<file path="src/rtl/dot_accumulate_pkg.sv">
// Shared types and default widths for the dot-product accumulator slice.
package dot_acc_pkg;

  typedef enum logic [1:0] {
    IDLE,
    ACCUM,
    DRAIN,
    HOLD
  } dot_acc_state_t;

  localparam int DOT_ACC_WIDTH = 40;
  localparam int DOT_CNT_WIDTH = 16;

endpackage

</file>
<file path="src/rtl/dot_accumulate_if.sv">
// Issue handshake, multiplier product and result handshake of dot_accumulate.
interface dot_accumulate_if #(
  parameter int WIDTH     = 16,
  parameter int ACC_WIDTH = 40,
  parameter int CNT_WIDTH = 16
);

  logic                 in_valid;
  logic                 in_last;
  logic                 in_ready;
  logic [2*WIDTH-1:0]   product;
  logic                 out_valid;
  logic                 out_ready;
  logic [ACC_WIDTH-1:0] out_sum;
  logic [CNT_WIDTH-1:0] out_count;
  logic                 out_overflow;

  modport master (
    output in_valid, in_last, product, out_ready,
    input  in_ready, out_valid, out_sum, out_count, out_overflow
  );

  modport slave (
    input  in_valid, in_last, product, out_ready,
    output in_ready, out_valid, out_sum, out_count, out_overflow
  );

endinterface

</file>
<file path="src/rtl/dot_accumulate_valid_delay_line.sv">
// Fixed-latency shift register of qualifier bits, cleared by reset so that
// unreset datapath contents are never qualified.
module valid_delay_line #(
  parameter int DEPTH = 5,
  parameter int W     = 2
) (
  input  logic         clk,
  input  logic         rst_n,
  input  logic [W-1:0] d,
  output logic [W-1:0] q
);

  logic [W-1:0] stages [DEPTH];

  always_ff @(posedge clk or negedge rst_n) begin
    if (!rst_n) begin
      for (int unsigned i = 0; i < DEPTH; i++) stages[i] <= '0;
    end else begin
      stages[0] <= d;
      for (int unsigned i = 1; i < DEPTH; i++) stages[i] <= stages[i-1];
    end
  end

  assign q = stages[DEPTH-1];

endmodule

</file>
<file path="src/rtl/dot_accumulate.sv">
// Sums the products of a variable-length vector leaving a pipelined multiplier
// and presents the total on a valid/ready result interface.
module dot_accumulate
  import dot_acc_pkg::*;
#(
  parameter int WIDTH       = 16,
  parameter int PIPE_STAGES = 5,
  parameter int ACC_WIDTH   = DOT_ACC_WIDTH,
  parameter int CNT_WIDTH   = DOT_CNT_WIDTH
) (
  input logic             clk,
  input logic             rst_n,
  dot_accumulate_if.slave bus
);

  dot_acc_state_t       state;
  logic [ACC_WIDTH-1:0] acc;
  logic [CNT_WIDTH-1:0] count;
  logic [CNT_WIDTH-1:0] count_next;
  logic                 ovf;
  logic [ACC_WIDTH:0]   sum_ext;
  logic [2*WIDTH-1:0]   prod;
  logic [1:0]           tap;
  logic                 tap_valid;
  logic                 tap_last;
  logic                 beat;

  assign prod         = bus.product;
  assign bus.in_ready = (state == IDLE) || (state == ACCUM);
  assign beat         = bus.in_valid && bus.in_ready;
  assign tap_valid    = tap[1];
  assign tap_last     = tap[0];

  valid_delay_line #(
    .DEPTH (PIPE_STAGES),
    .W     (2)
  ) u_delay (
    .clk   (clk),
    .rst_n (rst_n),
    .d     ({beat, beat & bus.in_last}),
    .q     (tap)
  );

  // Extra MSB of sum_ext is the carry out of the ACC_WIDTH add.
  always_comb begin
    sum_ext    = {1'b0, acc} + (ACC_WIDTH+1)'(prod);
    count_next = (&count) ? count : count + CNT_WIDTH'(1);
  end

  always_ff @(posedge clk or negedge rst_n) begin
    if (!rst_n) begin
      state            <= IDLE;
      acc              <= '0;
      count            <= '0;
      ovf              <= 1'b0;
      bus.out_valid    <= 1'b0;
      bus.out_sum      <= '0;
      bus.out_count    <= '0;
      bus.out_overflow <= 1'b0;
    end else begin
      case (state)
        IDLE:    if (beat) state <= bus.in_last ? DRAIN : ACCUM;
        ACCUM:   if (beat && bus.in_last) state <= DRAIN;
        DRAIN:   if (tap_valid && tap_last) state <= HOLD;
        HOLD: begin
          if (bus.out_ready) begin
            state         <= IDLE;
            bus.out_valid <= 1'b0;
          end
        end
        default: state <= IDLE;
      endcase

      if (tap_valid) begin
        if (tap_last) begin
          bus.out_sum      <= sum_ext[ACC_WIDTH-1:0];
          bus.out_count    <= count_next;
          bus.out_overflow <= ovf | sum_ext[ACC_WIDTH];
          bus.out_valid    <= 1'b1;
          acc              <= '0;
          count            <= '0;
          ovf              <= 1'b0;
        end else begin
          acc   <= sum_ext[ACC_WIDTH-1:0];
          count <= count_next;
          ovf   <= ovf | sum_ext[ACC_WIDTH];
        end
      end
    end
  end

endmodule

</file>
<file path="src/flat_wrapper.sv">
// flat-port wrapper written by rule: the top's interface ports become plain ports
module dot_accumulate_flat import dot_acc_pkg::*;
#(
  parameter int WIDTH       = 16,
  parameter int PIPE_STAGES = 5,
  parameter int ACC_WIDTH   = DOT_ACC_WIDTH,
  parameter int CNT_WIDTH   = DOT_CNT_WIDTH
)
  (clk, rst_n, bus_in_valid, bus_in_last, bus_product, bus_out_ready, bus_in_ready, bus_out_valid, bus_out_sum, bus_out_count, bus_out_overflow);
  dot_accumulate_if #(.WIDTH(WIDTH), .ACC_WIDTH(ACC_WIDTH), .CNT_WIDTH(CNT_WIDTH)) bus_i ();
  input logic clk;
  input logic rst_n;
  input wire logic [$bits(bus_i.in_valid)-1:0] bus_in_valid;
  input wire logic [$bits(bus_i.in_last)-1:0] bus_in_last;
  input wire logic [$bits(bus_i.product)-1:0] bus_product;
  input wire logic [$bits(bus_i.out_ready)-1:0] bus_out_ready;
  output wire logic [$bits(bus_i.in_ready)-1:0] bus_in_ready;
  output wire logic [$bits(bus_i.out_valid)-1:0] bus_out_valid;
  output wire logic [$bits(bus_i.out_sum)-1:0] bus_out_sum;
  output wire logic [$bits(bus_i.out_count)-1:0] bus_out_count;
  output wire logic [$bits(bus_i.out_overflow)-1:0] bus_out_overflow;
  assign bus_i.in_valid = bus_in_valid;
  assign bus_i.in_last = bus_in_last;
  assign bus_i.product = bus_product;
  assign bus_i.out_ready = bus_out_ready;
  assign bus_in_ready = bus_i.in_ready;
  assign bus_out_valid = bus_i.out_valid;
  assign bus_out_sum = bus_i.out_sum;
  assign bus_out_count = bus_i.out_count;
  assign bus_out_overflow = bus_i.out_overflow;
  dot_accumulate #(.WIDTH(WIDTH), .PIPE_STAGES(PIPE_STAGES), .ACC_WIDTH(ACC_WIDTH), .CNT_WIDTH(CNT_WIDTH)) u_core (.clk(clk), .rst_n(rst_n), .bus(bus_i));
endmodule
</file>
<file path="config.mk">
export PLATFORM = asap7
export DESIGN_NAME = dot_accumulate_flat
export DESIGN_NICKNAME = d
export VERILOG_FILES = /design/src/rtl/dot_accumulate_pkg.sv /design/src/rtl/dot_accumulate_if.sv /design/src/rtl/dot_accumulate_valid_delay_line.sv /design/src/rtl/dot_accumulate.sv /design/src/flat_wrapper.sv
export SDC_FILE = /design/constraint.sdc
export NUM_CORES = 1
export LEC_CHECK = 0
export ABC_AREA = 1
export BUFFER_PORTS_ARGS = -buffer_cell BUFx2_ASAP7_75t_R
export CAP_MARGIN = 20
export CORE_ASPECT_RATIO = 1.1
export CORE_MARGIN = 1.5
export CORE_UTILIZATION = 61
export CORNER = BC
export DETAILED_ROUTE_END_ITERATION = 8
export MAX_ROUTING_LAYER = M5
export PLACE_DENSITY = 0.89
export SYNTH_ARGS = -nofsm -noshare
export SYNTH_HDL_FRONTEND = slang
export SYNTH_HIERARCHICAL = 1
export SYNTH_MINIMUM_KEEP_SIZE = 0
export SYNTH_SLANG_ARGS = --single-unit
export TNS_END_PERCENT = 50
</file>
<file path="constraint.sdc">
# times in ps, capacitances in fF
create_clock -name clk -period 280 [get_ports clk]
set_clock_uncertainty 15 [all_clocks]
set_input_delay 56 -clock clk [delete_from_list [all_inputs] [get_ports clk]]
set_output_delay 56 -clock clk [all_outputs]
set_load 10 [all_outputs]
</file>
; Word level (Yosys, flattened, before mapping)
; Index checks and enable logic that the tools add are counted.
[totals]
output_inout_bits = 59
in_bits = 37
reg_bits = 127
[op_classes]
n_eq_ne = 7
bitwise_logic = 2
addsub = 2
n_reduce_logical = 8
muxes = 14
[op_table]
columns = cell, count
row1 = 40-bit by 32-bit adder with 41-bit output, 1
row2 = 40-bit two-way mux, 1
row3 = 16-bit two-way mux, 2
row4 = "16-bit by 1-bit adder with 16-bit output, second input constant", 1
row5 = 16-bit AND reduction, 1
row6 = 2-bit two-way mux, 5
row7 = 2-bit case mux with 4 select lines, 1
row8 = 1-bit two-way mux, 5
row9 = "2-bit equality test, second input constant", 2
row10 = "2-bit by 1-bit != test with 1-bit output, second input constant", 2
row11 = "2-bit != test, second input constant", 2
row12 = 4-bit AND reduction, 1
row13 = 1-bit logical AND, 3
row14 = "2-bit by 1-bit equality test with 1-bit output, second input constant", 1
row15 = 2-bit zero test, 1
row16 = 2-bit AND reduction, 1
row17 = 1-bit bitwise AND, 1
row18 = 1-bit logical OR, 1
row19 = 1-bit bitwise OR, 1

; Logic depth before layout (Yosys ltp)
; Gate-level depths: netlist of the first run.
[logic_depth]
word_depth = 6
mapped_depth = 13
depth_no_buf = 13

; Hierarchy
; The synthesis of the first run kept the hierarchy.
[modules_own_cells]
columns = module, cells_per_inst, seq_area_each_um2, area_each_um2, n_inst
row1 = dot_accumulate, 1055, 44.352, 135.113, 1
row2 = valid_delay_line, 23, 3.791, 4.709, 1

; Worst setup path after synthesis of the first run
; Ideal clock, no wire load.
[synth_timing]
path_type = reg-to-reg
startpoint = register u_core.acc[0]
endpoint = register, netlist name u_core/bus.out_sum[20]
setup_slack_ps = 29.2
path_stages_with_launch = 13
arrival_time_ps = 221.1
period_less_slack_ps = 250.8
setup_ps = 14.7
path_cell_list = DFFASRHQNx1 INVx1 NAND2x1 INVx1 FAx1 INVx1 AOI21x1 NOR2x1 OAI21x1 OAI21x1 XOR2x1 NOR2x1 AO21x2
[synth_between]
elab_chain_cells = 1
[synth_rtl]
columns = item, line
row1 = "start, declared", dot_accumulate.sv:17  ; logic [ACC_WIDTH-1:0] acc;
row2 = "start signal, assigned", dot_accumulate.sv:84  ; acc <= sum_ext[ACC_WIDTH-1:0];
row3 = 40-bit by 32-bit adder with 41-bit output, dot_accumulate.sv:46  ; sum_ext = {1'b0, acc} + (ACC_WIDTH+1)'(prod);
; Every way passes these cells.
; A chain may end at the register's enable or synchronous reset.

; Final worst setup path of the first run
[layout_timing]
startpoint = register u_core.acc[0]
endpoint = register, netlist name u_core/bus.out_sum[32]
[layout_between]
elab_chain_cells = 1
[layout_rtl]
columns = item, line
row1 = 40-bit by 32-bit adder with 41-bit output, dot_accumulate.sv:46
; Every way passes these cells.

==> results of run 1 <==
-- registers in the layout (all words and copies together), names as in the netlist --
name and cells:
u_core/bus.out_count 16, u_core/ovf 1, u_core/u_delay/stages 8, u_core/bus.out_sum 40
u_core/u_delay/q 2, u_core/bus.out_valid 1, u_core/state 2, u_core/count 16
u_core/bus.out_overflow 1, u_core/acc 40
-- layout make-up --
cell class,count,area (um2),area share (%)
Multi-Input combinational cell,707,78.3,48.2
Sequential cell,127,48.1,29.7
Inverter,210,9.78,6.03
Timing Repair Buffer,120,9.24,5.69
Tie cell,127,5.55,3.42
Clock inverter,15,4.58,2.82
Tap cell,116,3.38,2.08
Clock buffer,17,3.37,2.07
-- worst max-delay path, cell delays in order (launching register included) --
cell and delay (ps):
DFFASRHQNx1 47, INVx2 12, NAND2x1 10, INVx1 11, FAx1 24, INVx1 22
AOI21x1 18, OA21x2 23, OAI21x1 19, AOI21x1 19, XOR2x1 24, AOI21x1 11
-- metrics by stage --
| step | hold WS (ps) | utilization, % | worst slack (ps) | total power (W) | instances |
|---|---|---|---|---|---|
| after floorplan | 19.3 | - | 29.2 | 0.00398 | 1203 |
| after global placement | 19.4 | 68.0 | 3.85 | 0.00434 | 1397 |
| after detailed placement | 19.5 | 68.0 | -0.704 | 0.00437 | 1397 |
| after CTS | 4.74 | 71.8 | 2.15 | 0.00520 | 1437 |
| after global routing | 2.74 | 71.9 | 0.627 | 0.00536 | 1439 |
| final | 2.28 | 71.9 | 6.00 | 0.00521 | 1439 |
-- worst max path at each step --
| stage | from | endpoint | slack (ps) | depth (start not counted) |
|---|---|---|---|---|
| after CTS | u_core/acc[0] | u_core/bus.out_sum[32] | 2 | 11 |
| after detailed placement | bus_product[0] | u_core/bus.out_sum[20] | -0.7 | 12 |
| after global placement | bus_product[0] | u_core/bus.out_sum[20] | 4 | 12 |
| final | u_core/acc[0] | u_core/bus.out_sum[32] | 6 | 11 |
| after floorplan | u_core/acc[0] | u_core/bus.out_sum[20] | 29 | 12 |
| after global routing | u_core/acc[0] | u_core/bus.out_sum[33] | 0.6 | 12 |
-- kinds of logic after synthesis --
group                    Yosys count
AND/OR/NAND/NOR                  339
flip-flops                       127
AO/OA/AOI/OAI                    285
buffers and inverters            242
XOR/XNOR                          79
other                              2
adder cells (fa/ha/maj)            4
-- Yosys cell counts, types with 19 or more instances --
master and count:
INVx1 185, NOR2x1 142, DFFASRHQNx1 127, NAND2x1 103, OAI21x1 101, AOI21x1 91, XOR2x2 47, AO21x1 46
AND2x2 26, OAI22x1 25, XNOR2x2 20, AND3x1 19
-- power by group --
part	leakage [nW]	internal, W	switching, W
logic	64.3	0.00112	0.00207
registers	14.2	0.000969	0.000232
clock network	5.14	0.000402	0.000408
total	83.6	0.00250	0.00271
-- per-layer routing --
layer  up-vias  global-route usage (%)
M1        3692                       -
M2        5331                    23.7
M3         587                    22.6
M4          78                    2.20
M5           0                    2.79
M6           0                       -
M7           -                       -
-- repair_timing --
action                                  CTS  global route
hold buffers                              8             0
endpoints found under the hold margin    16             0
endpoints found under the setup margin    0            13
resized for setup                         0             1
setup buffers                             0             2
==> results by group, run 1 <==
Synth
  • Synth top area share: 34.4%
  • Area leader, netlist: DFFASRHQNx1
  • Yosys cell types: 43
  • Syn_area_per_cell: 0.130 um2
  • Synth warn: 34
  • Seq/Total Area, Yosys: 34.4%
  • Ys async rst share: 100%
  • Post-Synthesis Cells: 1078
  • Post-synthesis adder-cell area fraction: 0.428%
  • Post-synthesis simple-gate area fraction: 22.9%
  • FF+latch count, synth: 127
  • XOR/XNOR Fraction of Synth Area: 9.19%
  • Ys flop type: DFFASRHQNx1
  • Largest cells by area after synthesis: DFFASRHQNx1 (34%), NOR2x1 (8.9%), OAI21x1 (8.4%), AOI21x1 (7.6%), NAND2x1 (6.4%)
  • Largest family of logic cells by synthesized area: compound AO/OA/AOI/OAI gates
  • Post-Syn Area: 140 um2
  • Complex-gate fraction of the synthesized area: 23.5%

Timing
  • Fmax: 3.65 GHz
  • Final hold vios: 0
  • Final period utilization: 97.9%
  • Setup-failing EPs final: 0
  • Slew HR: 53.5%
  • Tmin final: 274 ps
  • Worst-Margin Slew: 149 ps
  • Setup_tns: 0 ps
  • Final max-slew violation count: 0
  • RSZ-0062 raised after global routing: false

Setup path
  • Critical Path AT: 306 ps
  • Reg-to-reg endpoint: u_core/bus.out_sum[32]
  • Crit start category: flop
  • Worst reg-to-reg path cell count: 11
  • Worst reg2reg startpoint: u_core/acc[0]
  • FF-to-FF setup slack: 6 ps
  • Worst-path fanout max: 3
  • Worst setup EP type: flop
  • Data required time of the critical path: 312 ps
  • Critical path class: reg2reg

Floorplanning
  • Chip width: 17.4 um
  • Die ar.: 329 um2
  • Boundary Pins: 96
  • Die H: 18.9 um
  • Initial core utilization: 61.9%
  • Site row count: 58
  • Core region area: 226 um2

Layout
  • Most common cell after layout, fill and taps aside: INVx1
  • Post-route cell area: 162 um2
  • Fillers: 1110
  • Antenna Cells: 0
  • Most frequent cells in the layout: INVx1 (184), NOR2x1 (142), DFFASRHQNx1 (127), TIEHIx1 (127), NAND2x1 (103)
  • Nets: 1348
  • Fraction of layout cells with a size suffix above 1: 23.7%
  • Area Overhead vs Synth: 16.1%

Global route
  • GRT Total Usage: 13.8%
  • Largest net degree at the start of global routing: 74
  • First-pass GRT wire length: 4520 um
  • Vias in the first global route: 9007
  • GRT overflow: 0

Routing
  • Uppermost routed layer: M5
  • DR WL M4: 245 um
  • DRT antenna net count: 0
  • Vias: 9688
  • Routed wl M3: 1520 um
  • Vias per cell: 6.73
  • DR DRC count: 0
  • M2 WL: 996 um
  • DRT Pass-1 Iters: 4
  • Final wirelength: 2850 um
  • Routed len/inst: 1.98 um
  • Initial DRC count: 115

Hold path
  • Hold Path Class: in2async

Power
  • Worst IR Drop VDD: 9.77 mV
  • P_leak: 83.6 nW
  • PwrDens: 32100 mW/mm2

CTS
  • H-tree levels: 4
  • Deepest clock path buffer count: 2
  • Clock Pin Slew Worst Setup and Hold Paths: 14 ps
  • Total CTS buffers: 17
  • CTS tree: done
  • Worst-skew pair later-pin latency: 64 ps
  • Root Driver: BUFx4
  • Clock sink count: 127

Placement
  • Port Buf Inserts: 95
  • Area post-placement: 154 um2
  • DP HPWL: 2200 um
  • Placer Congestion: 0.679

Run
  • Max-cap violations: 0

Status
  • Outcome: complete, no violations
(Power assumes the default switching activity.)
==> run 2, diff against run 1 <==
--- a/config.mk
+++ b/config.mk
@@ -10,5 +10,5 @@
 export CAP_MARGIN = 20
 export CORE_ASPECT_RATIO = 1.1
-export CORE_MARGIN = 1.5
+export CORE_MARGIN = 1
 export CORE_UTILIZATION = 61
 export CORNER = BC
==> constraint.sdc (replaced) <==
# times in ps, capacitances in fF
create_clock -name clk -period 280 [get_ports clk]
set_clock_uncertainty 15 [all_clocks]
set_input_delay 0 -clock clk [delete_from_list [all_inputs] [get_ports clk]]
set_output_delay 0 -clock clk [all_outputs]
set_load 10 [all_outputs]
==> results by group, run 2 (synthesis gave the netlist of run 1 again) <==
Floorplanning
  • Core region area: 225 um2 (-0.37%)
  • Site row count: 58 (unchanged)
  • Die ar.: 294 um2 (-11%)
  • Die H: 17.9 um (-5.3%)
  • Boundary Pins: 96 (unchanged)
  • Initial core utilization: 62.2% (+0.23 points)
  • Chip width: 16.4 um (-5.7%)

Power
  • PwrDens: 31600 mW/mm2 (-1.7%)
  • Worst IR Drop VDD: 9.82 mV (+0.57%)
  • Psw: 0.00277 W (+2.0%)
  • Pwr Total: 0.00540 W (+3.6%)
  • Combinational share of power: 63.4% (+2.0 points)
  • P_int: 0.00263 W (+5.5%)
  • Clock power frac: 14.3% (-1.2 points)
  • Seq pwr share: 22.3% (-0.7 points)
  • P_leak: 88.7 nW (+6.1%)
  • Switching portion of total power: 51.3% (-0.84 points)

Timing
  • Tmin final: 276 ps (+2.09 ps)
  • Slew HR: 44.7% (-8.8 points)
  • Fmax: 3.62 GHz (-0.76%)
  • Worst-Margin Slew: 177 ps (+28.2 ps)
  • Final hold vios: 3 (+3)
  • Hold slack final: -5.09 ps (-7.36 ps)
  • Setup-failing EPs final: 0 (unchanged)
  • Final max-slew violation count: 0 (unchanged)
  • Final period utilization: 98.6% (+0.74 points)

CTS
  • Deepest clock path buffer count: 2 (unchanged)
  • Clock Pin Slew Worst Setup and Hold Paths: 14 ps (about the same)
  • CTS tree: done
  • H-tree levels: 4 (unchanged)
  • Worst-skew pair later-pin latency: 64 ps (about the same)
  • Root Driver: BUFx4
  • Clock sink count: 127 (unchanged)
  • Total CTS buffers: 17 (unchanged)

Layout
  • Fillers: 961 (-13%)
  • Register area: 48.1 um2 (unchanged)
  • Fraction of layout cells with a size suffix above 1: 30.5% (+6.7 points)
  • Nets: 1475 (+9.4%)
  • Most common cell after layout, fill and taps aside: BUFx2
  • Antenna Cells: 0 (unchanged)
  • Area Overhead vs Synth: 22.4%
  • Regs by FF count: u_core/acc (40), u_core/bus.out_sum (40)
  • Most frequent cells in the layout: BUFx2 (232), INVx1 (184), NOR2x1 (142)
  • Multi-input gate area: 78.4 um2 (about the same)

Routing
  • DR DRC count: 0 (unchanged)
  • Vias: 10500 (+8.2%)
  • DRT antenna net count: 0 (unchanged)
  • DRT Pass-1 Iters: 4 (unchanged)
  • Vias per cell: 6.69 (-0.59%)
  • Routed len/inst: 1.93 um (-2.2%)
  • Final wirelength: 3030 um (+6.4%)
  • Initial DRC count: 169 (+47%)

Hold path
  • Hold Path Class: in2async

Global route
  • Largest net degree at the start of global routing: 74 (unchanged)
  • GRT overflow: 0 (unchanged)
  • GRT Total Usage: 16.7% (+3.0 points)
  • Vias in the first global route: 9933 (+10%)
  • First-pass GRT wire length: 4850 um (+7.4%)

Placement
  • Placer Congestion: 0.694 (+2.2%)
  • DP HPWL: 2120 um (-3.3%)
  • Port Buf Inserts: 95 (unchanged)

Run
  • Max-cap violations: 0 (unchanged)

Setup path
  • Worst stage delay on the critical path: 46 ps (about the same)
  • CP max-delay cell: DFFASRHQNx1
  • Worst reg-to-reg path cell count: 12 (+1)
  • Worst path cell trace: INVx2 -> NAND2x2 -> INVx1 -> FAx1 -> INVx1 -> AOI21x1 -> NOR2x1 -> OAI21x1 -> OAI21x1 -> XOR2x1 -> NOR2x1 -> AO21x2
  • Worst reg2reg startpoint: u_core/acc[0]
  • Crit-path leading delay family: compound AO/OA/AOI/OAI gates
  • Worst-path fanout max: 3 (unchanged)
  • Crit start category: flop
  • FF-to-FF setup slack: 4 ps (-2 ps)
  • WP buf/inv: 3 (unchanged)
  • Critical Path AT: 308 ps (+2 ps)
  • Critical path class: reg2reg
  • Worst setup EP type: flop
  • Reg-to-reg endpoint: u_core/bus.out_sum[20]
  • Crit. Startpoint: u_core/acc[0]
  • Data required time of the critical path: 312 ps (about the same)

Status
  • Failing checks: hold timing
  • Outcome: finished, violations left
[run 2: routing by layer]
metal / track usage, % / vias up / routed length, um
M5: 2.83 / 0 / 80
M2: 28.5 / 5765 / 1000
M7: - / - / 0
M3: 28.4 / 686 / 1650
M4: 2.37 / 83 / 302
M6: - / 0 / 0
M1: - / 3947 / -
[run 2: power by group through the flow]
stage	combinational [W]	sequential [W]	clock [W]
after floorplan	0.00281	0.00117	0
after global placement	0.00313	0.00121	0
after detailed placement	0.00315	0.00121	0
after CTS	0.00337	0.00120	0.000773
after global routing	0.00353	0.00122	0.000797
final	0.00342	0.00120	0.000773
[run 2: worst min-delay path: cells and delay by family]
family   cells  cell delay, ps
buf+inv      6             100
[run 2: timing repair]
action,4_1_cts,5_1_grt
gates resized for setup,0,2
endpoints found under the setup margin,0,27
hold buffers,138,0
hold endpoints to repair,209,0
setup buffers,0,4
[run 2: layout make-up]
class	instances	share of cell area, %
Multi-Input combinational cell	707	45.8
Sequential cell	127	28.1
Timing Repair Buffer	247	10.8
Inverter	210	5.72
Tie cell	127	3.25
Clock inverter	15	2.37
Tap cell	116	1.98
Clock buffer	17	1.97
[run 2: how the worst max path moves through the flow]
stage                        endpoint  slack, ps  depth (start not counted)
3_3_place_gp   u_core/bus.out_sum[32]         12                         11
3_5_place_dp           u_core/acc[33]          8                         12
5_1_grt        u_core/bus.out_sum[20]         -2                         12
6_report       u_core/bus.out_sum[20]          4                         12
2_1_floorplan  u_core/bus.out_sum[20]         29                         12
4_1_cts                u_core/acc[33]          3                         12
[run 2: stage by stage]
step	util [%]	setup slack (ps)	setup TNS [ps]	instance area, um2	std cells
after floorplan	-	29.2	0	145	1203
after global placement	68.1	11.9	0	153	1392
after detailed placement	68.1	8.44	0	153	1392
after CTS	75.9	2.93	0	171	1562
after global routing	76.1	-2.39	-5.43	171	1566
final	76.1	3.91	0	171	1566
==> run 3, diff against run 2 <==
--- a/config.mk
+++ b/config.mk
@@ -18,6 +18,4 @@
 export SYNTH_ARGS = -nofsm -noshare
 export SYNTH_HDL_FRONTEND = slang
-export SYNTH_HIERARCHICAL = 1
-export SYNTH_MINIMUM_KEEP_SIZE = 0
 export SYNTH_SLANG_ARGS = --single-unit
 export TNS_END_PERCENT = 50
==> constraint.sdc (replaced) <==
# times in ps, capacitances in fF
create_clock -name clk -period 280 [get_ports clk]
set_clock_uncertainty 15 [all_clocks]
set_input_delay 14 -clock clk [delete_from_list [all_inputs] [get_ports clk]]
set_output_delay 14 -clock clk [all_outputs]
set_load 10 [all_outputs]
==> results by group, run 3 <==
Power
  • Worst IR Drop VDD: 8.68 mV (-12%)
  • P_leak: 84.9 nW (-4.3%)
  • PwrDens: 30800 mW/mm2 (-2.4%)

Placement
  • Area post-placement: 152 um2 (-0.52%)
  • Place WS: 5.85 ps (-2.59 ps)
  • DP HPWL: 2140 um (+0.65%)
  • Placed cells: 1409 (+1.2%)
  • Placer Congestion: 0.683 (-1.5%)
  • Port Buf Inserts: 95 (unchanged)

Layout
  • Nets: 1428 (-3.2%)
  • Post-route cell area: 163 um2 (-4.9%)
  • Most common cell after layout, fill and taps aside: INVx1
  • Fraction of layout cells with a size suffix above 1: 26.0% (-4.5 points)
  • Most frequent cells in the layout: INVx1 (217), BUFx2 (168), NOR2x1 (147)
  • Antenna Cells: 0 (unchanged)
  • Layout Cells excl Fill: 1516 (-3.2%)
  • Regs by FF count: u_core.acc (40), u_core.bus.out_sum (40)
  • Area Overhead vs Synth: 18.5%

CTS
  • Total CTS buffers: 17 (unchanged)
  • Worst-skew pair later-pin latency: 64 ps (about the same)
  • CTS tree: done
  • Deepest clock path buffer count: 2 (unchanged)
  • Clock sink count: 127 (unchanged)
  • Root Driver: BUFx4
  • H-tree levels: 4 (unchanged)
  • Clock Pin Slew Worst Setup and Hold Paths: 12 ps (-3 ps)

Synth
  • Synth warn: 1 (-97%)
  • Commonest cells in the netlist: INVx1 (217), NOR2x1 (148), DFFASRHQNx1 (127), NAND2x1 (118), OAI21x1 (93)
  • Ys async rst share: 100% (unchanged)
  • Syn_area_per_cell: 0.126 um2 (-2.7%)
  • Post-synthesis simple-gate area fraction: 22.9% (about the same)
  • Post-synthesis adder-cell area fraction: 0.817% (+0.39 points)
  • Synth top area share: 35.0% (+0.61 points)
  • Largest family of logic cells by synthesized area: compound AO/OA/AOI/OAI gates
  • Largest cells by area after synthesis: DFFASRHQNx1 (35%), NOR2x1 (9.4%), OAI21x1 (7.9%), NAND2x1 (7.5%), AOI21x1 (7.5%)
  • XOR/XNOR Fraction of Synth Area: 9.18% (about the same)
  • Yosys cell types: 32 (-26%)
  • Post-Synthesis Cells: 1088 (+0.93%)
  • Post-Syn Area: 137 um2 (-1.8%)
  • Area leader, netlist: DFFASRHQNx1
  • Ys flop type: DFFASRHQNx1
  • Most numerous cell in the Yosys netlist: INVx1
  • FF+latch count, synth: 127 (unchanged)
  • Complex-gate fraction of the synthesized area: 23.1% (-0.39 points)
  • Seq/Total Area, Yosys: 35.0% (+0.61 points)

Routing
  • Final wirelength: 2780 um (-8.3%)
  • DR WL M4: 295 um (-2.3%)
  • Routed len/inst: 1.83 um (-5.2%)
  • DR DRC count: 0 (unchanged)
  • DRT antenna net count: 0 (unchanged)
  • DRT Pass-1 Iters: 4 (unchanged)
  • Vias per cell: 6.46 (-3.5%)
  • Initial DRC count: 184 (+8.9%)
  • Routed wl M3: 1490 um (-9.3%)
  • Vias: 9796 (-6.5%)
  • M2 WL: 916 um (-8.4%)

Timing
  • Final period utilization: 96.9% (-1.7 points)
  • Setup-failing EPs final: 0 (unchanged)
  • Final hold vios: 7 (+4)
  • Final max-slew violation count: 0 (unchanged)
  • Hold slack final: -2.11 ps (+2.98 ps)
  • Tmin final: 271 ps (-4.80 ps)
  • Post-route setup slack: 8.71 ps (+4.80 ps)
  • Slew HR: 60.5% (+16 points)
  • Worst-Margin Slew: 127 ps (-50.5 ps)
  • RSZ-0062 raised after global routing: false
  • Fmax: 3.69 GHz (+1.8%)
  • Setup_tns: 0 ps (unchanged)

Global route
  • GRT overflow: 0 (unchanged)
  • Vias in the first global route: 9321 (-6.2%)
  • GRT Total Usage: 15.6% (-1.1 points)
  • Largest net degree at the start of global routing: 45 (-39%)
  • First-pass GRT wire length: 4500 um (-7.2%)

Floorplanning
  • Chip width: 16.3 um (-0.77%)
  • Site row count: 57 (-1.7%)
  • Core region area: 219 um2 (-2.5%)
  • Boundary Pins: 96 (unchanged)
  • Initial core utilization: 62.6% (+0.45 points)
  • Die H: 17.7 um (-0.78%)
  • Die ar.: 289 um2 (-1.5%)

Setup path
  • Worst setup EP type: flop
  • Critical Path AT: 303 ps (-6 ps)
  • Data required time of the critical path: 311 ps (about the same)
  • Crit start category: flop
  • Critical path class: reg2reg
  • Worst-path fanout max: 3 (unchanged)

Status
  • Outcome: finished, violations left
  • Failing checks: hold timing

Run
  • Max-cap violations: 0 (unchanged)

Hold path
  • Hold Path Class: in2async
[run 3: metrics by stage]
stage	hold slack, ps	util (%)	power (W)
after floorplan	-17.9	-	0.00385
after global placement	12.1	69.5	0.00423
after detailed placement	12.4	69.5	0.00426
after CTS	0.593	74.0	0.00500
after global routing	0.578	74.2	0.00517
final	-2.11	74.2	0.00501
[run 3: cell type report]
type                    count  area, um2
multi-input cells         706       77.0
fillers                  1098       56.6
flip-flops and latches    127       48.1
repair buffers            184       13.9
inverters                 227       10.1
tie cells                 127       5.55
clock buffers              19       3.51
well taps                 114       3.32
clock inverters            12       1.28
[run 3: repair_timing]
| action | CTS | global route |
|---|---|---|
| endpoints found under the setup margin | 0 | 15 |
| hold buffers | 72 | 0 |
| resized for setup | 0 | 0 |
| setup buffers | 0 | 4 |
| hold endpoints to repair | 162 | 0 |
[run 3: final timing paths]
kind	endpoint	depth (start not counted)	start	slack, ps
hold reg to reg	u_core.u_delay.stages[7]	1	u_core.u_delay.stages[9]	14
min in group clk	u_core.acc[19]	5	bus_product[19]	2
setup / recovery	u_core.acc[36]	12	u_core.acc[0]	9
max in group asynchronous	u_core.bus.out_sum[24]	5	rst_n	215
setup reg to reg	u_core.acc[36]	12	u_core.acc[0]	9
hold / removal	u_core.acc[38]	6	rst_n	-2
[run 3: logic make-up after synthesis]
logic type	Yosys count
buffers and inverters	254
AND/OR/NAND/NOR	343
adder cells (fa/ha/maj)	8
flip-flops	127
AO/OA/AOI/OAI	277
XOR/XNOR	78
other	1
[run 3: where the power goes]
part	internal, W	leakage [nW]	switching, W
registers	0.000967	14.2	0.000217
clock network	0.000373	4.11	0.000312
logic	0.00115	66.6	0.00199
total	0.00249	84.9	0.00252
[run 3: layer usage]
metal,share of wire [%],track usage (%)
M5,2.7,2.92
M2,33,26.0
M7,0,-
M4,11,3.02
M6,0,-
M3,54,26.3
[run 3: critical path: stages, from the launching register on]
cell         delay [ps]
DFFASRHQNx1          43
INVx1                11
NAND2x1              14
INVx1                11
FAx1                 33
NOR2x1               21
AOI21x1              17
NOR2x1               12
OAI21x1              15
OAI21x1              16
AOI21x1              13
XOR2x2               23
OAI21x1              10
